Note: the PDK is modified. The flow below ran on ASAP7 with modified .lib files, in which the cells' delays, pin capacitances and power were randomly rescaled. The results are therefore not those of the original ASAP7. The other PDK files (.lef, .gds, wire RC) are unchanged.

**config.mk**
```make
export PLATFORM = asap7
export DESIGN_NAME = mul_pipe_issue_ctrl
export DESIGN_NICKNAME = d
export VERILOG_FILES = /design/src/rtl/mul_pipe_issue_ctrl.sv
export SDC_FILE = /design/constraint.sdc
export NUM_CORES = 1
export LEC_CHECK = 0
export BUFFER_PORTS_ARGS = -buffer_cell BUFx2_ASAP7_75t_R
export CAP_MARGIN = 15
export CORE_MARGIN = 0.5
export CORE_UTILIZATION = 56
export CORNER = TC
export CTS_BUF_LIST = BUFx4_ASAP7_75t_R
export DETAILED_ROUTE_END_ITERATION = 8
export GPL_TIMING_DRIVEN = 0
export HOLD_SLACK_MARGIN = 12.0
export PLACE_DENSITY = 0.8
export SLEW_MARGIN = 10
export SYNTH_ARGS = -nofsm -noshare
export SYNTH_HDL_FRONTEND = slang
export SYNTH_SLANG_ARGS = --single-unit
export TC_NLDM_LIB_FILES = /design/modified/asap7sc7p5t_AO_RVT_TT_nldm_211120.lib /design/modified/asap7sc7p5t_INVBUF_RVT_TT_nldm_220122.lib /design/modified/asap7sc7p5t_OA_RVT_TT_nldm_211120.lib /design/modified/asap7sc7p5t_SIMPLE_RVT_TT_nldm_211120.lib /design/modified/asap7sc7p5t_SEQ_RVT_TT_nldm_220123.lib
```
**constraint.sdc**
```tcl
# times in ps, capacitances in fF
create_clock -name clk -period 425 [get_ports clk]
set_input_delay 85 -clock clk [delete_from_list [all_inputs] [get_ports clk]]
set_output_delay 85 -clock clk [all_outputs]
set_load 5 [all_outputs]
```
**src/rtl/mul_pipe_issue_ctrl.sv**
```systemverilog
// Issue/capture controller wrapped around a free-running 32x32 multiplier.
// Operands go straight to the multiplier on accept. A valid/tag chain matched
// to the multiplier latency marks when each product shows up on mul_out, and
// that product is written into a show-ahead FIFO. Admission is credit based:
// an op is taken only if every op already in the chain or the FIFO still has a
// guaranteed slot, because the pipeline cannot stall.
module mul_pipe_issue_ctrl #(
  parameter int LATENCY = 7,
  parameter int DEPTH   = 8,
  parameter int TAG_W   = 4
) (
  input  logic                     clk,
  input  logic                     reset,
  input  logic                     in_valid,
  output logic                     in_ready,
  input  logic [31:0]              in_a,
  input  logic [31:0]              in_b,
  input  logic [TAG_W-1:0]         in_tag,
  output logic [31:0]              mul_a,
  output logic [31:0]              mul_b,
  input  logic [63:0]              mul_out,
  output logic                     out_valid,
  input  logic                     out_ready,
  output logic [63:0]              out_prod,
  output logic [TAG_W-1:0]         out_tag,
  output logic [$clog2(DEPTH):0]   inflight,
  output logic                     busy
);

  localparam int AW = $clog2(DEPTH);
  localparam int CW = AW + 1;

  logic [LATENCY-1:0]            r_vld_pipe;
  logic [LATENCY-1:0][TAG_W-1:0] r_tag_pipe;
  logic [63:0]                   r_mem_prod [DEPTH];
  logic [TAG_W-1:0]              r_mem_tag  [DEPTH];
  logic [AW-1:0]                 r_wr_ptr;
  logic [AW-1:0]                 r_rd_ptr;
  logic [CW-1:0]                 r_cnt;
  logic [CW-1:0]                 r_infl;

  logic [CW:0] w_pending;
  logic        w_credit;
  logic        w_accept;
  logic        w_accept_d;
  logic        w_push;
  logic        w_pop;

  // Pending counts both the chain and the FIFO, so sustained one-per-cycle
  // issue with a continuously draining consumer needs DEPTH > LATENCY + 1.
  assign w_pending = {1'b0, r_infl} + {1'b0, r_cnt};
  assign w_credit  = (w_pending < (CW+1)'(DEPTH));
  assign in_ready  = reset & w_credit;
  assign w_accept  = in_valid & in_ready;
  // Flop-side accept leaves reset out of the data path; while reset is low
  // every flop it feeds is held cleared anyway.
  assign w_accept_d = in_valid & w_credit;

  assign mul_a = w_accept ? in_a : 32'd0;
  assign mul_b = w_accept ? in_b : 32'd0;

  assign w_push    = r_vld_pipe[LATENCY-1];
  assign out_valid = (r_cnt != '0);
  assign w_pop     = out_valid & out_ready;

  assign out_prod = r_mem_prod[r_rd_ptr];
  assign out_tag  = r_mem_tag[r_rd_ptr];
  assign inflight = r_infl;
  assign busy     = (r_infl != '0) | (r_cnt != '0);

  // Valid/tag chain: one slot per multiplier stage, tail marks a ready product.
  always_ff @(posedge clk or negedge reset) begin
    if (!reset) begin
      r_vld_pipe <= '0;
      r_tag_pipe <= '0;
    end else begin
      for (int i = 1; i < LATENCY; i++) begin
        r_vld_pipe[i] <= r_vld_pipe[i-1];
        r_tag_pipe[i] <= r_tag_pipe[i-1];
      end
      r_vld_pipe[0] <= w_accept_d;
      r_tag_pipe[0] <= in_tag;
    end
  end

  // In-flight counter: +1 on accept, -1 when the tail is captured.
  always_ff @(posedge clk or negedge reset) begin
    if (!reset) begin
      r_infl <= '0;
    end else begin
      case ({w_accept_d, w_push})
        2'b10:   r_infl <= r_infl + CW'(1);
        2'b01:   r_infl <= r_infl - CW'(1);
        default: r_infl <= r_infl;
      endcase
    end
  end

  // FIFO pointers and occupancy; pointers wrap naturally since DEPTH is 2^AW.
  always_ff @(posedge clk or negedge reset) begin
    if (!reset) begin
      r_wr_ptr <= '0;
      r_rd_ptr <= '0;
      r_cnt    <= '0;
    end else begin
      if (w_push) r_wr_ptr <= r_wr_ptr + AW'(1);
      if (w_pop)  r_rd_ptr <= r_rd_ptr + AW'(1);
      case ({w_push, w_pop})
        2'b10:   r_cnt <= r_cnt + CW'(1);
        2'b01:   r_cnt <= r_cnt - CW'(1);
        default: r_cnt <= r_cnt;
      endcase
    end
  end

  // FIFO storage; cleared on reset so the head reads zero out of reset.
  always_ff @(posedge clk or negedge reset) begin
    if (!reset) begin
      for (int i = 0; i < DEPTH; i++) begin
        r_mem_prod[i] <= '0;
        r_mem_tag[i]  <= '0;
      end
    end else if (w_push) begin
      r_mem_prod[r_wr_ptr] <= mul_out;
      r_mem_tag[r_wr_ptr]  <= r_tag_pipe[LATENCY-1];
    end
  end

endmodule
```
**asap7_excerpts/config.mk**
```make
# Excerpt of asap7/config.mk
# A value set with ?= is a default, which the design's own settings replace.
export DONT_USE_CELLS          = *x1p*_ASAP7* *xp*_ASAP7*
export DONT_USE_CELLS          += SDF* ICG*
export IO_PLACER_H             ?= M4
export IO_PLACER_V             ?= M5
export MIN_ROUTING_LAYER       ?= M2
export MIN_CLK_ROUTING_LAYER   ?= M4
export MAX_ROUTING_LAYER       ?= M7
```
**asap7_excerpts/tech.lef**
```lef
# Excerpt of asap7/lef/asap7_tech_1x_201209.lef
LAYER M1
  TYPE ROUTING ;
  DIRECTION VERTICAL ;
  PITCH 0.036 ;
  WIDTH 0.018 ;
END M1
LAYER M2
  TYPE ROUTING ;
  DIRECTION HORIZONTAL ;
  WIDTH 0.018 ;
  PITCH 0.045 0.036 ;
END M2
LAYER M3
  TYPE ROUTING ;
  DIRECTION VERTICAL ;
  PITCH 0.036 ;
  WIDTH 0.018 ;
END M3
LAYER M4
  TYPE ROUTING ;
  DIRECTION HORIZONTAL ;
  PITCH 0.048 ;
  WIDTH 0.024 ;
END M4
LAYER M5
  TYPE ROUTING ;
  DIRECTION VERTICAL ;
  PITCH 0.048 ;
  WIDTH 0.024 ;
END M5
LAYER M6
  TYPE ROUTING ;
  DIRECTION HORIZONTAL ;
  PITCH 0.064 ;
  WIDTH 0.032 ;
END M6
LAYER M7
  TYPE ROUTING ;
  DIRECTION VERTICAL ;
  PITCH 0.064 ;
  WIDTH 0.032 ;
  TYPE ROUTING ;
  DIRECTION VERTICAL ;
END M7
# Excerpt of asap7/lef/asap7sc7p5t_28_R_1x_220121a.lef
SITE asap7sc7p5t
  CLASS CORE ;
  SIZE 0.054 BY 0.270 ;
END asap7sc7p5t
```
**asap7_excerpts/setRC.tcl**
```tcl
# Excerpt of asap7/setRC.tcl
# Resistance in kohm and capacitance in fF, per um of wire. Final timing uses extracted values instead.
set_layer_rc -layer M2 -resistance 4.62311E-02 -capacitance 1.84542E-01
set_layer_rc -layer M3 -resistance 3.63251E-02 -capacitance 1.53955E-01
set_layer_rc -layer M4 -resistance 2.03083E-02 -capacitance 1.89434E-01
set_layer_rc -layer M5 -resistance 1.93005E-02 -capacitance 1.71593E-01
set_layer_rc -layer M6 -resistance 1.18619E-02 -capacitance 1.76146E-01
set_layer_rc -layer M7 -resistance 1.25311E-02 -capacitance 1.47030E-01
set_wire_rc -signal -resistance 3.23151E-02 -capacitance 1.73323E-01
set_wire_rc -clock -resistance 5.13971E-02 -capacitance 1.44549E-01
```
**asap7_excerpts/modified/cells.lib**
```liberty
/* modified .lib (not the original values) */
/* An excerpt, not the whole library; the values are the modified ones that the flow read. Cells:
   for some kinds of gate, the type with the most total area after synthesis of run 1. It also
   covers part of the worst setup path after synthesis of run 1. Some of that path's arcs have their
   delay table, with only the index points near the path's slews and loads. Of an arc's conditions,
   only those that set its delay on the path are kept. The other tables are samples, cut to their
   first index points. Units and nominal conditions, the same in each file, are given once.
   Everything else is left out. */
/* /design/modified/asap7sc7p5t_AO_RVT_TT_nldm_211120.lib (modified) */
library (asap7sc7p5t_AO_RVT_TT_nldm_211120) {
  delay_model : table_lookup;
  capacitive_load_unit (1,ff);
  leakage_power_unit : "1pW";
  time_unit : "1ps";
  voltage_unit : "1V";
  nom_voltage : 0.7;
  lu_table_template (delay_template_7x7_x1) {
    variable_1 : input_net_transition;
    variable_2 : total_output_net_capacitance;
  }
  power_lut_template (power_template_7x7_x1) {
    variable_1 : input_transition_time;
    variable_2 : total_output_net_capacitance;
  }
  cell (AO21x1_ASAP7_75t_R) {
    area : 0.08748;
    leakage_power () {
      value : 70.3731;
    }
    pin (Y) {
      direction : output;
      function : "(A1 * A2) + (B)";
      max_capacitance : 46.08;
      internal_power () {
        related_pin : "B";
        when : "(!A1 * !A2)";
        rise_power (power_template_7x7_x1) {
          index_1 ("5, 10");
          index_2 ("0.72, 1.44");
          values ( \
            "0.0798469, 0.0830495", \
            "0.0765605, 0.0795822" \
          );
        }
      }
    }
    pin (A1) {
      direction : input;
      capacitance : 0.717272;
    }
    pin (A2) {
      direction : input;
      capacitance : 0.735326;
    }
    pin (B) {
      direction : input;
      capacitance : 0.736251;
    }
  }
  cell (AO22x1_ASAP7_75t_R) {
    area : 0.13122;
    pin (Y) {
      direction : output;
      function : "(A1 * A2) + (B1 * B2)";
      max_capacitance : 46.08;
      timing () {
        related_pin : "A2";
        timing_sense : positive_unate;
        timing_type : combinational;
        when : "(A1 * !B1 * B2)";
        cell_rise (delay_template_7x7_x1) {
          index_1 ("10, 20, 40");
          index_2 ("1.44, 2.88");
          values ( \
            "34.2805, 42.4631", \
            "38.5189, 46.7065", \
            "45.7578, 53.9941" \
          );
        }
      }
    }
    pin (A1) {
      direction : input;
      capacitance : 0.481539;
    }
    pin (A2) {
      direction : input;
      capacitance : 0.527063;
    }
    pin (B1) {
      direction : input;
      capacitance : 0.512042;
    }
    pin (B2) {
      direction : input;
      capacitance : 0.54624;
    }
  }
}
/* /design/modified/asap7sc7p5t_INVBUF_RVT_TT_nldm_220122.lib (modified) */
library (asap7sc7p5t_INVBUF_RVT_TT_nldm_211120) {
  lu_table_template (delay_template_7x7_x1) {
    variable_1 : input_net_transition;
    variable_2 : total_output_net_capacitance;
  }
  cell (BUFx2_ASAP7_75t_R) {
    area : 0.0729;
    leakage_power () {
      value : 77.7628;
    }
    pin (Y) {
      direction : output;
      function : "A";
      max_capacitance : 92.16;
    }
    pin (A) {
      direction : input;
      capacitance : 0.630449;
    }
  }
  cell (BUFx6f_ASAP7_75t_R) {
    area : 0.1458;
    pin (Y) {
      direction : output;
      function : "A";
      max_capacitance : 184.32;
      timing () {
        related_pin : "A";
        timing_sense : positive_unate;
        timing_type : combinational;
        cell_fall (delay_template_7x7_x1) {
          index_1 ("20, 40");
          index_2 ("2.88, 5.76");
          values ( \
            "21.6856, 23.9485", \
            "27.8192, 30.1943" \
          );
        }
      }
    }
    pin (A) {
      direction : input;
      capacitance : 1.41939;
    }
  }
  cell (INVx1_ASAP7_75t_R) {
    area : 0.04374;
    leakage_power () {
      value : 40.927;
    }
    pin (Y) {
      direction : output;
      function : "!A";
      max_capacitance : 46.08;
      timing () {
        related_pin : "A";
        timing_sense : negative_unate;
        timing_type : combinational;
        cell_rise (delay_template_7x7_x1) {
          index_1 ("20, 40");
          index_2 ("0.72, 1.44");
          values ( \
            "11.1295, 14.6579", \
            "15.0623, 19.8707" \
          );
        }
      }
    }
    pin (A) {
      direction : input;
      capacitance : 0.650924;
    }
  }
}
/* /design/modified/asap7sc7p5t_OA_RVT_TT_nldm_211120.lib (modified) */
library (asap7sc7p5t_OA_RVT_TT_nldm_211120) {
  lu_table_template (delay_template_7x7_x1) {
    variable_1 : input_net_transition;
    variable_2 : total_output_net_capacitance;
  }
  cell (OA211x2_ASAP7_75t_R) {
    area : 0.11664;
    leakage_power () {
      value : 145.77;
    }
    pin (Y) {
      direction : output;
      function : "(A1 * B * C) + (A2 * B * C)";
      max_capacitance : 92.16;
      timing () {
        related_pin : "A2";
        timing_sense : positive_unate;
        timing_type : combinational;
        cell_fall (delay_template_7x7_x1) {
          index_1 ("40, 80, 160");
          index_2 ("1.44, 2.88");
          values ( \
            "56.0393, 61.1941", \
            "70.3482, 75.7672", \
            "90.4292, 96.2914" \
          );
        }
      }
    }
    pin (A1) {
      direction : input;
      capacitance : 0.492973;
    }
    pin (A2) {
      direction : input;
      capacitance : 0.522077;
    }
    pin (B) {
      direction : input;
      capacitance : 0.39775;
    }
    pin (C) {
      direction : input;
      capacitance : 0.408499;
    }
  }
}
/* /design/modified/asap7sc7p5t_SIMPLE_RVT_TT_nldm_211120.lib (modified) */
library (asap7sc7p5t_SIMPLE_RVT_TT_nldm_211120) {
  lu_table_template (delay_template_7x7_x1) {
    variable_1 : input_net_transition;
    variable_2 : total_output_net_capacitance;
  }
  power_lut_template (power_template_7x7_x1) {
    variable_1 : input_transition_time;
    variable_2 : total_output_net_capacitance;
  }
  cell (AND2x2_ASAP7_75t_R) {
    area : 0.08748;
    leakage_power () {
      value : 77.8887;
    }
    pin (Y) {
      direction : output;
      function : "(A * B)";
      max_capacitance : 92.16;
    }
    pin (A) {
      direction : input;
      capacitance : 0.575158;
    }
    pin (B) {
      direction : input;
      capacitance : 0.626323;
    }
  }
  cell (AND3x1_ASAP7_75t_R) {
    area : 0.08748;
    pin (Y) {
      direction : output;
      function : "(A * B * C)";
      max_capacitance : 46.08;
      timing () {
        related_pin : "B";
        timing_sense : positive_unate;
        timing_type : combinational;
        cell_rise (delay_template_7x7_x1) {
          index_1 ("10, 20");
          index_2 ("0.72, 1.44");
          values ( \
            "23.6181, 27.2824", \
            "25.8347, 29.478" \
          );
        }
      }
    }
    pin (A) {
      direction : input;
      capacitance : 0.701808;
    }
    pin (B) {
      direction : input;
      capacitance : 0.658088;
    }
    pin (C) {
      direction : input;
      capacitance : 0.657225;
    }
  }
  cell (FAx1_ASAP7_75t_R) {
    area : 0.20412;
    leakage_power () {
      value : 190.97;
    }
    pin (CON) {
      direction : output;
      function : "(!A * !B) + (!A * !CI) + (!B * !CI)";
      max_capacitance : 46.08;
      timing () {
        related_pin : "CI";
        timing_sense : negative_unate;
        timing_type : combinational;
        when : "(A * !B)";
        cell_fall (delay_template_7x7_x1) {
          index_1 ("10, 20");
          index_2 ("0.72, 1.44");
          values ( \
            "11.3623, 14.4488", \
            "13.5974, 16.7034" \
          );
        }
      }
    }
    pin (SN) {
      direction : output;
      function : "(A * B * !CI) + (A * !B * CI) + (!A * B * CI) + (!A * !B * !CI)";
      max_capacitance : 46.08;
    }
    pin (A) {
      direction : input;
      capacitance : 1.93658;
    }
    pin (B) {
      direction : input;
      capacitance : 2.11651;
    }
    pin (CI) {
      direction : input;
      capacitance : 1.58413;
    }
  }
  cell (NAND2x1_ASAP7_75t_R) {
    area : 0.08748;
    leakage_power () {
      value : 52.9166;
    }
    pin (Y) {
      direction : output;
      function : "(!A) + (!B)";
      max_capacitance : 46.08;
    }
    pin (A) {
      direction : input;
      capacitance : 0.980281;
    }
    pin (B) {
      direction : input;
      capacitance : 0.980428;
    }
  }
  cell (NAND2x2_ASAP7_75t_R) {
    area : 0.1458;
    pin (Y) {
      direction : output;
      function : "(!A) + (!B)";
      max_capacitance : 92.16;
      timing () {
        related_pin : "B";
        timing_sense : negative_unate;
        timing_type : combinational;
        cell_rise (delay_template_7x7_x1) {
          index_1 ("5, 10, 20, 40");
          index_2 ("2.88, 5.76");
          values ( \
            "10.8229, 16.3507", \
            "12.4115, 17.8768", \
            "15.7349, 21.2053", \
            "21.0612, 27.9764" \
          );
        }
      }
    }
    pin (A) {
      direction : input;
      capacitance : 1.90283;
    }
    pin (B) {
      direction : input;
      capacitance : 2.01912;
    }
  }
  cell (NOR2x1_ASAP7_75t_R) {
    area : 0.08748;
    leakage_power () {
      value : 59.0852;
    }
    pin (Y) {
      direction : output;
      function : "(!A * !B)";
      max_capacitance : 46.08;
      timing () {
        related_pin : "A";
        timing_sense : negative_unate;
        timing_type : combinational;
        cell_rise (delay_template_7x7_x1) {
          index_1 ("5, 10, 20");
          index_2 ("0.72, 1.44, 2.88");
          values ( \
            "8.83134, 11.501, 16.7604", \
            "10.2621, 12.9529, 18.2395", \
            "12.5337, 15.5278, 20.8429" \
          );
        }
      }
      internal_power () {
        related_pin : "B";
        rise_power (power_template_7x7_x1) {
          index_1 ("5, 10");
          index_2 ("0.72, 1.44");
          values ( \
            "0.202992, 0.20697", \
            "0.196556, 0.202678" \
          );
        }
      }
    }
    pin (A) {
      direction : input;
      capacitance : 1.23167;
    }
    pin (B) {
      direction : input;
      capacitance : 1.25113;
    }
  }
  cell (OR3x1_ASAP7_75t_R) {
    area : 0.08748;
    leakage_power () {
      value : 53.3447;
    }
    pin (Y) {
      direction : output;
      function : "(A) + (B) + (C)";
      max_capacitance : 46.08;
      timing () {
        related_pin : "A";
        timing_sense : positive_unate;
        timing_type : combinational;
        cell_rise (delay_template_7x7_x1) {
          index_1 ("5, 10, 20");
          index_2 ("0.72, 1.44");
          values ( \
            "11.9742, 14.7285", \
            "13.4824, 16.2314", \
            "16.0699, 18.8256" \
          );
        }
      }
    }
    pin (A) {
      direction : input;
      capacitance : 0.816282;
    }
    pin (B) {
      direction : input;
      capacitance : 0.763226;
    }
    pin (C) {
      direction : input;
      capacitance : 0.76362;
    }
  }
  cell (TIEHIx1_ASAP7_75t_R) {
    area : 0.04374;
    leakage_power () {
      value : 0.648856;
    }
    pin (H) {
      direction : output;
      function : "1";
    }
  }
  cell (XNOR2x1_ASAP7_75t_R) {
    area : 0.17496;
    pin (Y) {
      direction : output;
      function : "(A * B) + (!A * !B)";
      max_capacitance : 46.08;
      timing () {
        related_pin : "B";
        timing_sense : positive_unate;
        timing_type : combinational;
        when : "A";
        cell_rise (delay_template_7x7_x1) {
          index_1 ("20, 40");
          index_2 ("0.72, 1.44");
          values ( \
            "26.0248, 28.3376", \
            "30.2802, 32.6944" \
          );
        }
      }
    }
    pin (A) {
      direction : input;
      capacitance : 1.56515;
    }
    pin (B) {
      direction : input;
      capacitance : 1.56184;
    }
  }
  cell (XNOR2x2_ASAP7_75t_R) {
    area : 0.16038;
    leakage_power () {
      value : 111.172;
    }
    pin (Y) {
      direction : output;
      function : "(A * B) + (!A * !B)";
      max_capacitance : 92.16;
    }
    pin (A) {
      direction : input;
      capacitance : 1.00183;
    }
    pin (B) {
      direction : input;
      capacitance : 0.968558;
    }
  }
}
/* /design/modified/asap7sc7p5t_SEQ_RVT_TT_nldm_220123.lib (modified) */
library (asap7sc7p5t_SEQ_RVT_TT_nldm_220123) {
  lu_table_template (delay_template_7x7) {
    variable_1 : input_net_transition;
    variable_2 : total_output_net_capacitance;
  }
  power_lut_template (passive_power_template_7x1) {
    variable_1 : input_transition_time;
  }
  cell (DFFASRHQNx1_ASAP7_75t_R) {
    area : 0.37908;
    leakage_power () {
      value : 141.392;
    }
    pin (QN) {
      direction : output;
      function : "IQN";
      max_capacitance : 46.08;
      timing () {
        related_pin : "CLK";
        timing_sense : non_unate;
        timing_type : rising_edge;
        cell_fall (delay_template_7x7) {
          index_1 ("5, 10");
          index_2 ("2.88, 5.76");
          values ( \
            "81.3315, 97.5808", \
            "83.4239, 99.6731" \
          );
        }
      }
    }
    pin (CLK) {
      direction : input;
      capacitance : 0.624914;
      internal_power () {
        when : "(!D * !RESETN * !SETN * !QN)";
        rise_power (passive_power_template_7x1) {
          index_1 ("5, 10");
          values ( \
            "0.178899, 0.176952" \
          );
        }
      }
    }
    pin (D) {
      direction : input;
      capacitance : 0.758267;
    }
    pin (RESETN) {
      direction : input;
      capacitance : 0.998717;
    }
    pin (SETN) {
      direction : input;
      capacitance : 1.45726;
    }
    ff (IQN,IQNN) {
      clear : "!SETN";
      clocked_on : "CLK";
      next_state : "!D";
      preset : "!RESETN";
    }
  }
}
```
The following results are with the modified .lib, not the original.
* Use of the excerpt's cells after synthesis of run 1
** Instances and area
- DFFASRHQNx1 :: number 593, area of all instances 224.794 um2
- AO21x1 :: number 581, area of all instances 50.826 um2
- NOR2x1 :: number 409, area of all instances 35.779 um2
- OA211x2 :: number 207, area of all instances 24.144 um2
- NAND2x1 :: number 231, area of all instances 20.208 um2
- BUFx2 :: number 195, area of all instances 14.216 um2
- INVx1 :: number 259, area of all instances 11.329 um2
- AND2x2 :: number 125, area of all instances 10.935 um2
- OR3x1 :: number 74, area of all instances 6.474 um2
- AND3x1 :: number 24, area of all instances 2.100 um2
- XNOR2x2 :: number 9, area of all instances 1.443 um2
- FAx1 :: number 2, area of all instances 0.408 um2
- AO22x1 :: number 3, area of all instances 0.394 um2
- XNOR2x1 :: number 1, area of all instances 0.175 um2
- BUFx6f :: number 1, area of all instances 0.146 um2
- NAND2x2 :: number 1, area of all instances 0.146 um2
- TIEHIx1 :: number 1, area of all instances 0.044 um2
- other types (15) :: number 349, area of all instances 36.392 um2
- total :: number 3065, area of all instances 439.952 um2

* Cell delays on the worst setup path before layout of run 1
No wires, ideal clock.
** Start of the path
- Path type :: reg-to-reg
- Clock arrival at the launching flip-flop :: 0.0 ps
** Arcs
- DFFASRHQNx1 :: arc CLK to QN, edges rise to fall, input slew 0.0 ps, fanout 7, load 5.54 fF, cell delay 94.3 ps, output arrival 94.3 ps
- OA211x2 :: arc A2 to Y, edges fall to fall, input slew 66.6 ps, fanout 1, load 0.39 fF, cell delay 61.7 ps, output arrival 156.0 ps
- OA211x2 :: arc B to Y, edges fall to fall, input slew 16.4 ps, fanout 1, load 1.42 fF, cell delay 51.3 ps, output arrival 207.3 ps
- BUFx6f :: arc A to Y, edges fall to fall, input slew 20.5 ps, fanout 6, load 5.72 fF, cell delay 24.1 ps, output arrival 231.4 ps
- NAND2x2 :: arc B to Y, edges fall to rise, input slew 11.6 ps, fanout 4, load 4.11 fF, cell delay 15.3 ps, output arrival 246.6 ps
- AND2x2 :: arc B to Y, edges rise to rise, input slew 22.9 ps, fanout 1, load 1.58 fF, cell delay 24.7 ps, output arrival 271.3 ps
- FAx1 :: arc CI to CON, edges rise to fall, input slew 12.7 ps, fanout 2, load 1.28 fF, cell delay 14.4 ps, output arrival 285.7 ps
- INVx1 :: arc A to Y, edges fall to rise, input slew 30.1 ps, fanout 1, load 0.66 fF, cell delay 12.7 ps, output arrival 298.4 ps
- AND3x1 :: arc B to Y, edges rise to rise, input slew 14.0 ps, fanout 1, load 0.52 fF, cell delay 23.5 ps, output arrival 321.9 ps
- AO22x1 :: arc A2 to Y, edges rise to rise, input slew 10.9 ps, fanout 1, load 1.55 fF, cell delay 35.3 ps, output arrival 357.2 ps
- XNOR2x1 :: arc B to Y, edges rise to rise, input slew 25.5 ps, fanout 1, load 0.76 fF, cell delay 27.3 ps, output arrival 384.5 ps
** At the end point
- Data arrival time :: 384.5 ps
- Required time :: 394.7 ps
- Slack :: 10.2 ps

The following results are with the modified .lib, not the original.
==> results of run 1 <==
[critical path, cell delays in order (launching register included)]
cell,delay (ps)
DFFASRHQNx1,91
BUFx3,31
AO211x2,29
OA211x2,58
NAND2x2,20
INVx4,15
BUFx12f,24
BUFx12f,22
AND3x2,19
BUFx6f,20
[power by group through the flow]
| stage | sequential [W] | clock, W | combinational, W |
|---|---|---|---|
| floorplan | 0.000655 | 0 | 0.00150 |
| global placement | 0.000665 | 0 | 0.00202 |
| detailed placement | 0.000663 | 0 | 0.00204 |
| CTS | 0.000637 | 0.00117 | 0.00246 |
| global route | 0.000637 | 0.00124 | 0.00259 |
| finish | 0.000637 | 0.00117 | 0.00252 |
[registers in the layout, indices dropped and copies added, names as in the netlist]
register    cells
inflight        4
r_cnt           4
r_mem_prod    512
r_mem_tag      32
r_rd_ptr        3
r_tag_pipe     28
r_vld_pipe      7
r_wr_ptr        3
[synthesized netlist by cell type]
cell type / instances
AND4x1: 2
BUFx3: 40
TIEHIx1: 1
XNOR2x2: 9
INVx4: 1
OAI21x1: 65
AO21x1: 581
NAND2x2: 1
AND3x2: 50
AO211x2: 1
OR3x1: 74
XOR2x2: 2
OR2x2: 68
XNOR2x1: 1
BUFx2: 195
BUFx12f: 6
OR4x1: 1
OA21x2: 95
AOI21x1: 13
NAND2x1: 231
NOR2x1: 409
AND3x1: 24
BUFx4f: 2
INVx1: 259
BUFx6f: 1
OA211x2: 207
DFFASRHQNx1: 593
AND5x1: 2
AO22x1: 3
FAx1: 2
INVx2: 1
AND2x2: 125
[per-stage QoR]
step / utilization [%] / area, µm² / hold WS (ps) / TNS [ps]
3_5_place_dp: 63.9 / 497 / 56.6 / -11658
6_report: 70.0 / 545 / 19.0 / -14751
5_1_grt: 70.0 / 545 / 12.4 / -16786
2_1_floorplan: - / 466 / 56.3 / 0
4_1_cts: 69.7 / 542 / 13.0 / -15813
3_3_place_gp: 63.4 / 493 / 56.5 / -742488
[cell usage in the layout, fill, tap and decap left out, types with 3 or more instances in the layout]
cell	netlist	routed
INVx1	259	257
AND3x1	24	24
NAND2x2	1	5
BUFx24	0	8
INVx2	1	7
INVx4	1	4
XNOR2x2	9	9
INVx3	0	4
AOI21x1	13	13
OA211x2	207	207
DFFASRHQNx1	593	593
BUFx16f	0	4
OA21x2	95	95
NAND2x1	231	227
BUFx12f	6	38
BUFx10	0	3
AND2x2	125	124
BUFx4f	2	10
OR3x1	74	74
OR2x2	68	68
BUFx6f	1	151
OAI21x1	65	65
BUFx3	40	102
BUFx2	195	351
TIEHIx1	1	593
AO22x1	3	3
NOR2x1	409	409
BUFx4	0	160
AO21x1	581	581
AND3x2	50	50
[layer usage]
metal | share of wire (%) | GRT usage (%) | wire, µm | up-vias
M1 | - | - | - | 11700
M2 | 31 | 37.0 | 3450 | 18400
M3 | 52 | 35.1 | 5900 | 3143
M4 | 15 | 3.86 | 1680 | 303
M5 | 2.3 | 2.75 | 262 | 4
M6 | 0 | 0 | 0 | 0
M7 | 0 | 0 | 0 | -
[kinds of logic after synthesis]
family | after synthesis | synth area share (%)
and+or+nand+nor | 987 | 19.8
buffers and inverters | 505 | 7.08
DFF | 593 | 51.1
AOI/OAI and AO/OA | 965 | 21.5
other | 1 | 0.00994
xor gates and xnor gates | 12 | 0.441
adders and majority gates | 2 | 0.0928
[repair_timing]
| action | in CTS | in global routing |
|---|---|---|
| endpoints found under the setup margin | 135 | 137 |
| resized for setup | 512 | 60 |
| endpoints found under the hold margin | 452 | 186 |
| pin swaps | 23 | 10 |
| cloned | 20 | 6 |
| setup buffers | 22 | 4 |
| hold buffers | 86 | 15 |
[worst min-delay path by stage]
stage / start / endpoint / slack (ps) / cells past startpoint
5_1_grt: mul_out[32] / r_mem_prod[96] / 12 / 3
4_1_cts: mul_out[53] / r_mem_prod[117] / 13 / 3
3_5_place_dp: r_tag_pipe[0] / r_tag_pipe[4] / 57 / 1
6_report: reset / r_mem_prod[223] / 19 / 3
3_3_place_gp: r_tag_pipe[8] / r_tag_pipe[12] / 57 / 1
2_1_floorplan: r_tag_pipe[6] / r_tag_pipe[10] / 56 / 1
[layout make-up]
class,instances,share of cell area (%)
sequential,593,41.3
multi-input combinational,1966,33.8
timing repair buffer,429,8.86
tie,593,4.76
buffer,241,4.63
clock buffer,159,2.98
inverter,261,2.12
tap,258,1.38
clock inverter,13,0.174
==> out/metrics.cfg, run 1 <==
[setup_path]
crit-reg2reg-capture = inflight[2]
endpoint = mul_a[17]
critical_path_class = reg -> out
crit_fanout = 5
worst-endpoint-arrival_ps = 461
ff2ff_path_depth = 11
reg2reg_slack_ps = 12
worstSetupEndpointType = primary output
r2r-start = inflight[2]
worstPathRequired_ps = 340
startpoint = inflight[2]
worst_setup_path_start_kind = flip-flop

[sta]
worst_slack_ps = -121
finalCriticalPeriod_ps = 546
setup_viol = 134
clock.fmax_mhz = 1830
worst_pin_slew_ps = 227
rsz0062_at_grt = yes
max_slew_margin_pct = 29.0
fin_worst_skew_ps = 12.3
maxSlewViolCount = 0
final_hold_viol_count = 0
period_share_pct = 129

[hold_path]
hold_path.class = in -> async

[power]
p_sw_w = 0.00231
total_power_w = 0.00434
p_clk_share_pct = 27.1
power_density_nw_per_um2 = 7960
sw_frac_of_total_pct = 53.3
leakagePower_nw = 282
pwr-share-comb_pct = 58.2
ir_drop_mv = 4.53
pwr-share-seq_pct = 14.7
p_int_w = 0.00202

[floorplanning]
num_rows = 103
die-area_um2 = 843
die_w_um = 29.0
fp.dieH_um = 29.0
coreArea_um2 = 778
initial_core_util_pct = 56.6
num_io_pins = 275

[global_routing]
grt_pass1_vias = 30600
overflow = 0
grt_max_degree = 77
grt_pass1_wl_um = 16900
track_usage_pct = 16.1

[run_status]
violations = negative setup slack
status = complete, but fails checks

[synth]
synth_top_area_share_pct = 51.1
ys_seq_elements = 593
syn_area_um2 = 440
ys_warn_count = 1
synth_cells = 3065
yosysUniqueCellTypes = 32
yosys.area.top_type = DFFASRHQNx1
synth_area_leaders = DFFASRHQNx1, AO21x1, NOR2x1
avgSynthCellArea_um2 = 0.144
yosysSeqAreaShare_pct = 51.1

[detailed_routing]
drc = 0
routedWlPerCell_um = 2.50
detail-route-antenna-nets = 0
vias_per_cell = 7.44
drtIter0Drc = 804
firstDrtPassIters = 4
dr_total_vias = 33600
routed_wirelength_um = 11300

[layout]
multi_input_area_um2 = 184
areaGrowthSynthToFinish_pct = 23.8
fin_cells = 4513
drive_above_1_share_pct = 33.1
regArea_um2 = 225
nNetsFinal = 4328
fillers = 3958
n_antenna_cell = 0

[clock_tree]
cts_made_buffers = 105
htreeDepth = 3
cts_buffer_depth = 3
clock_latency_ps = 124
cts_tree = done
clock_sinks = 593
cts_root_buf = BUFx4
path_clk_slew_ps = 20

[placement]
gp_congestion = 0.581
dp_cells = 4198
portBuffers = 274
pre_cts_slack_ps = -165
dp.final_hpwl_um = 7540

[run]
max_cap_violations = 0

No activity file was read; power rests on OpenSTA's default activity.
==> run 2: changes to the inputs <==
--- a/config.mk
+++ b/config.mk
@@ -7,13 +7,13 @@
 export LEC_CHECK = 0
 export BUFFER_PORTS_ARGS = -buffer_cell BUFx2_ASAP7_75t_R
 export CAP_MARGIN = 15
-export CORE_MARGIN = 0.5
 export CORE_UTILIZATION = 56
 export CORNER = TC
 export CTS_BUF_LIST = BUFx4_ASAP7_75t_R
 export DETAILED_ROUTE_END_ITERATION = 8
 export GPL_TIMING_DRIVEN = 0
 export HOLD_SLACK_MARGIN = 12.0
+export MAX_ROUTING_LAYER = M5
 export PLACE_DENSITY = 0.8
 export SLEW_MARGIN = 10
 export SYNTH_ARGS = -nofsm -noshare
The following results are with the modified .lib, not the original.
==> run 2 against run 1 <==
  * The run still ends with negative setup slack unresolved
  * Clock power is essentially flat
  * Utilization up 1.7 points
  * Clock-buffer cell count is 7 higher
  * Via count up 0.67%
  * Sequential cell count stayed put
  * Critical path type is now in -> out
==> out/metrics.cfg, run 2 (synthesis gave the netlist of run 1 again) <==
[run_status]
status = complete, but fails checks
violations = negative setup slack

[floorplanning]
num_io_pins = 275
initial_core_util_pct = 56.6
coreArea_um2 = 778
fp.dieH_um = 30.0
die_w_um = 30.0
die-area_um2 = 902
num_rows = 103

[sta]
setup_viol = 134
worst_slack_ps = -147
max_slew_margin_pct = 34.4
worst_pin_slew_ps = 210
rsz0062_at_grt = yes
fin_worst_skew_ps = 13.5
maxSlewViolCount = 0
clock.fmax_mhz = 1750
finalCriticalPeriod_ps = 572
final_hold_viol_count = 0
period_share_pct = 135

[setup_path]
r2r-start = inflight[2]
crit-reg2reg-capture = inflight[0]
worst-endpoint-arrival_ps = 487
cp_common_cell = BUFx2
crit_chain = BUFx8 -> BUFx2 -> BUFx2 -> BUFx24 -> BUFx24 -> BUFx24 -> BUFx2 -> BUFx2 -> AND3x1 -> BUFx2
worstSetupEndpointType = primary output
worst_setup_path_start_kind = input port
critical_path_class = in -> out
ff2ff_path_depth = 11
crit_fanout = 62
reg2reg_slack_ps = 13
worstPathRequired_ps = 340
critPathSlowestCell = BUFx24
slowest_delay_ps = 57

[run]
max_cap_violations = 0

[layout]
final_cell_mix = DFFASRHQNx1, TIEHIx1, AO21x1
nNetsFinal = 4361
fillers = 3886
drive_above_1_share_pct = 33.9
n_antenna_cell = 0
largest_reg_flops = 512
final_area_um2 = 558
fin_cells = 4552
reg_top3 = r_mem_prod x512, r_mem_tag x32, r_tag_pipe x28
top_register = r_mem_prod
areaGrowthSynthToFinish_pct = 26.8

[detailed_routing]
drtIter0Drc = 911
drc = 0
detail-route-antenna-nets = 0
wl_m4_um = 1850
routedWlPerCell_um = 2.59
wl_m3_um = 6030
vias_per_cell = 7.43
wl_m2_um = 3610
dr_total_vias = 33800
firstDrtPassIters = 7
routed_wirelength_um = 11800

[hold_path]
min_from = mul_out[59]
holdPathEnd = r_mem_prod[251]
hold_depth = 3
hold_path.class = in -> reg

[clock_tree]
path_clk_slew_ps = 21
cts_made_buffers = 104
cts_tree = done
htreeDepth = 3
cts_root_buf = BUFx4
clock_latency_ps = 124
clock_sinks = 593
cts_buffer_depth = 3

[power]
ir_drop_mv = 4.75
p_clk_share_pct = 25.6
pwr-share-comb_pct = 60.8
pwr-share-seq_pct = 13.6
leakagePower_nw = 294
p_sw_w = 0.00243
power_density_nw_per_um2 = 8330
p_int_w = 0.00222
sw_frac_of_total_pct = 52.2

[global_routing]
grt_pass1_vias = 30300
overflow = 0
track_usage_pct = 19.8
grt_pass1_wl_um = 17100
grt_max_degree = 70

[placement]
portBuffers = 274
dp.final_hpwl_um = 7700
gp_congestion = 0.689
placed_cell_area_um2 = 497
dp_cells = 4198

## run 2: per-stage QoR
step                worst slack (ps)  setup TNS [ps]  total power, W  utilization, %  hold WS (ps)
finish                          -147          -16535         0.00465            71.7          19.1
global route                    -139          -17000         0.00477            71.7          12.4
CTS                             -125          -15252         0.00438            70.2          13.7
detailed placement              -112           -8495         0.00270            63.9          56.6
global placement               -1768         -744490         0.00269            63.4          56.7
floorplan                       10.2               0         0.00216               -          56.3
## run 2: power groups by stage
stage | Clock, W | Combinational, W | Sequential, W
4_1_cts | 0.00118 | 0.00257 | 0.000630
2_1_floorplan | 0 | 0.00150 | 0.000655
3_3_place_gp | 0 | 0.00203 | 0.000664
5_1_grt | 0.00124 | 0.00290 | 0.000631
3_5_place_dp | 0 | 0.00204 | 0.000663
6_report | 0.00119 | 0.00282 | 0.000630
## run 2: layout make-up
cell class,count,area [µm²],area share (%)
inverters,261,11.6,2.08
repair inverters,1,0.146,0.0261
well taps,258,7.52,1.35
clock inverters,11,0.714,0.128
multi-input cells,1966,185,33.1
tie cells,593,25.9,4.65
plain buffers,242,31.2,5.59
repair buffers,461,54.3,9.73
clock buffers,166,16.9,3.04
flip-flops and latches,593,225,40.3
## run 2: repair_timing
action / 4_1_cts / 5_1_grt
pin swaps: 34 / 60
resized for setup: 605 / 143
setup buffers: 23 / 19
gates cloned: 30 / 20
hold buffers: 85 / 6
endpoints found under the setup margin: 135 / 136
hold endpoints to repair: 535 / 18
## run 2: critical path, delay by kind of cell
family | cells | cell delay (ps)
buf+inv | 9 | 318
simple gates | 1 | 23
## run 2: routing by layer
| metal | share of wire (%) | global-route usage (%) | vias up |
|---|---|---|---|
| M4 | 16 | 3.54 | 331 |
| M3 | 51 | 32.7 | 3162 |
| M2 | 31 | 35.0 | 18500 |
| M1 | - | - | 11800 |
| M6 | 0 | - | 0 |
| M5 | 2.6 | 2.85 | 0 |
| M7 | 0 | - | - |
## run 2: worst max-delay path by stage
stage                            from     endpoint  slack [ps]  cells after the start
final                           reset    mul_b[28]        -147                     10
after global routing            reset     mul_a[5]        -139                      9
after CTS                    r_cnt[2]     mul_b[2]        -125                     10
after detailed placement        reset     mul_b[6]        -112                      8
after global placement          reset     mul_b[6]       -1768                      5
after floorplan           inflight[2]  inflight[2]          10                     10
==> run 3: changes to the inputs <==
--- a/config.mk
+++ b/config.mk
@@ -7,6 +7,7 @@
 export LEC_CHECK = 0
 export BUFFER_PORTS_ARGS = -buffer_cell BUFx2_ASAP7_75t_R
 export CAP_MARGIN = 15
+export CORE_ASPECT_RATIO = 0.75
 export CORE_UTILIZATION = 56
 export CORNER = TC
 export CTS_BUF_LIST = BUFx4_ASAP7_75t_R
The following results are with the modified .lib, not the original.
==> run 3 against run 2 <==
  * The flow still finishes with violations (negative setup slack)
  * Largest power group unchanged
  * Hold slack got worse by 0.58 ps
  * Global-route usage decreased by 0.14 points
  * Highest routed layer unchanged
  * Sequential share of layout area grew 0.89 points
==> out/metrics.cfg, run 3 (synthesis gave the netlist of run 1 again) <==
[run_status]
violations = negative setup slack
status = complete, but fails checks

[placement]
dp.final_hpwl_um = 7820
gp_congestion = 0.672
pre_cts_slack_ps = -126
placed_cell_area_um2 = 496
portBuffers = 274

[global_routing]
overflow = 0
track_usage_pct = 19.6
grt_pass1_wl_um = 17200
grt_max_degree = 78
grt_pass1_vias = 30000

[floorplanning]
die_w_um = 34.4
coreArea_um2 = 776
num_rows = 89
die-area_um2 = 903
num_io_pins = 275
fp.dieH_um = 26.3
initial_core_util_pct = 56.7

[sta]
clock.fmax_mhz = 1830
setup_viol = 134
period_share_pct = 129
setup_tns_ps = -15154
whs_ps = 18.5
worst_pin_slew_ps = 194
final_hold_viol_count = 0
fin_worst_skew_ps = 10.2
max_slew_margin_pct = 39.4
finalCriticalPeriod_ps = 547
maxSlewViolCount = 0
rsz0062_at_grt = yes
worst_slack_ps = -122

[clock_tree]
cts_made_buffers = 100
clock_latency_ps = 124
clock_sinks = 593
htreeDepth = 3
cts_buffer_depth = 3
cts_root_buf = BUFx4
path_clk_slew_ps = 22
cts_tree = done

[detailed_routing]
routed_wirelength_um = 11600
drc = 0
firstDrtPassIters = 4
routedWlPerCell_um = 2.58
detail-route-antenna-nets = 0
vias_per_cell = 7.54
dr_total_vias = 33900
drtIter0Drc = 983

[setup_path]
worstSetupEndpointType = primary output
crit_fanout = 6
critical_path_class = reg -> out
worstPathRequired_ps = 340
worst-endpoint-arrival_ps = 462
worst_setup_path_start_kind = flip-flop

[layout]
nNetsFinal = 4349
regArea_um2 = 225
final_cell_mix = DFFASRHQNx1, TIEHIx1, AO21x1
reg_top3 = r_mem_prod x512, r_mem_tag x32, r_tag_pipe x28
multi_input_area_um2 = 184
top_register = r_mem_prod
drive_above_1_share_pct = 33.4
final_area_um2 = 546
n_antenna_cell = 0
areaGrowthSynthToFinish_pct = 24.1
fillers = 3808
largest_reg_flops = 512

[power]
ir_drop_mv = 4.25
leakagePower_nw = 284
power_density_nw_per_um2 = 7980

[hold_path]
hold_path.class = in -> async

[run]
max_cap_violations = 0

## run 3: report_power, final
part | leakage, nW | internal [W] | switching, W | total, W
Clock | 10.5 | 0.000383 | 0.000736 | 0.00112
Sequential | 41.4 | 0.000622 | 0.0000126 | 0.000635
Combinational | 232 | 0.000999 | 0.00160 | 0.00260
## run 3: timing repair
item / 4_1_cts / 5_1_grt
hold endpoints to repair: 501 / 87
hold buffers: 94 / 28
cloned: 18 / 10
endpoints found under the setup margin: 135 / 136
setup buffers: 19 / 5
pin swaps: 19 / 22
## run 3: metrics by stage
step                      power [W]  utilization [%]  std cells
after floorplan             0.00216                -       3657
after global placement      0.00270             63.4       4154
after detailed placement    0.00271             64.0       4163
after CTS                   0.00426             69.6       4457
after global routing        0.00449             70.3       4495
final                       0.00436             70.3       4495
## run 3: cell type report
cell class                 count  share of cell area (%)
sequential                   593                    41.2
multi-input combinational   1966                    33.7
timing repair buffer         455                    9.30
buffer                       241                    4.84
tie                          593                    4.75
clock buffer                 136                    2.54
inverter                     261                    2.13
tap                          223                    1.19
clock inverter                27                   0.313
## run 3: final timing paths
path | cells past startpoint | to | startpoint | slack (ps)
setup / recovery | 8 | out_prod[28] | r_rd_ptr[1] | -122
hold / removal | 4 | r_mem_tag[25] | reset | 19
setup reg to reg | 11 | inflight[2] | inflight[2] | 19
hold reg to reg | 1 | r_tag_pipe[27] | r_tag_pipe[23] | 50
max in group asynchronous | 6 | r_mem_prod[101] | reset | 139
min in group clk | 3 | r_mem_prod[283] | mul_out[27] | 19
## run 3: critical path: stages (launching register included)
cell and delay [ps]:
DFFASRHQNx1 77, BUFx6f 31, BUFx6f 24, BUFx12f 21, BUFx12f 24, OA211x2 41
AO21x1 37, OA21x2 43, BUFx6f 24
## run 3: routing by layer
| metal | vias to the layer above | wire (µm) | track usage (%) |
|---|---|---|---|
| M7 | - | 0 | - |
| M6 | 0 | 0 | - |
| M5 | 0 | 337 | 2.83 |
| M4 | 406 | 2230 | 5.78 |
| M3 | 3451 | 5240 | 27.8 |
| M2 | 18300 | 3790 | 38.5 |
| M1 | 11800 | - | - |
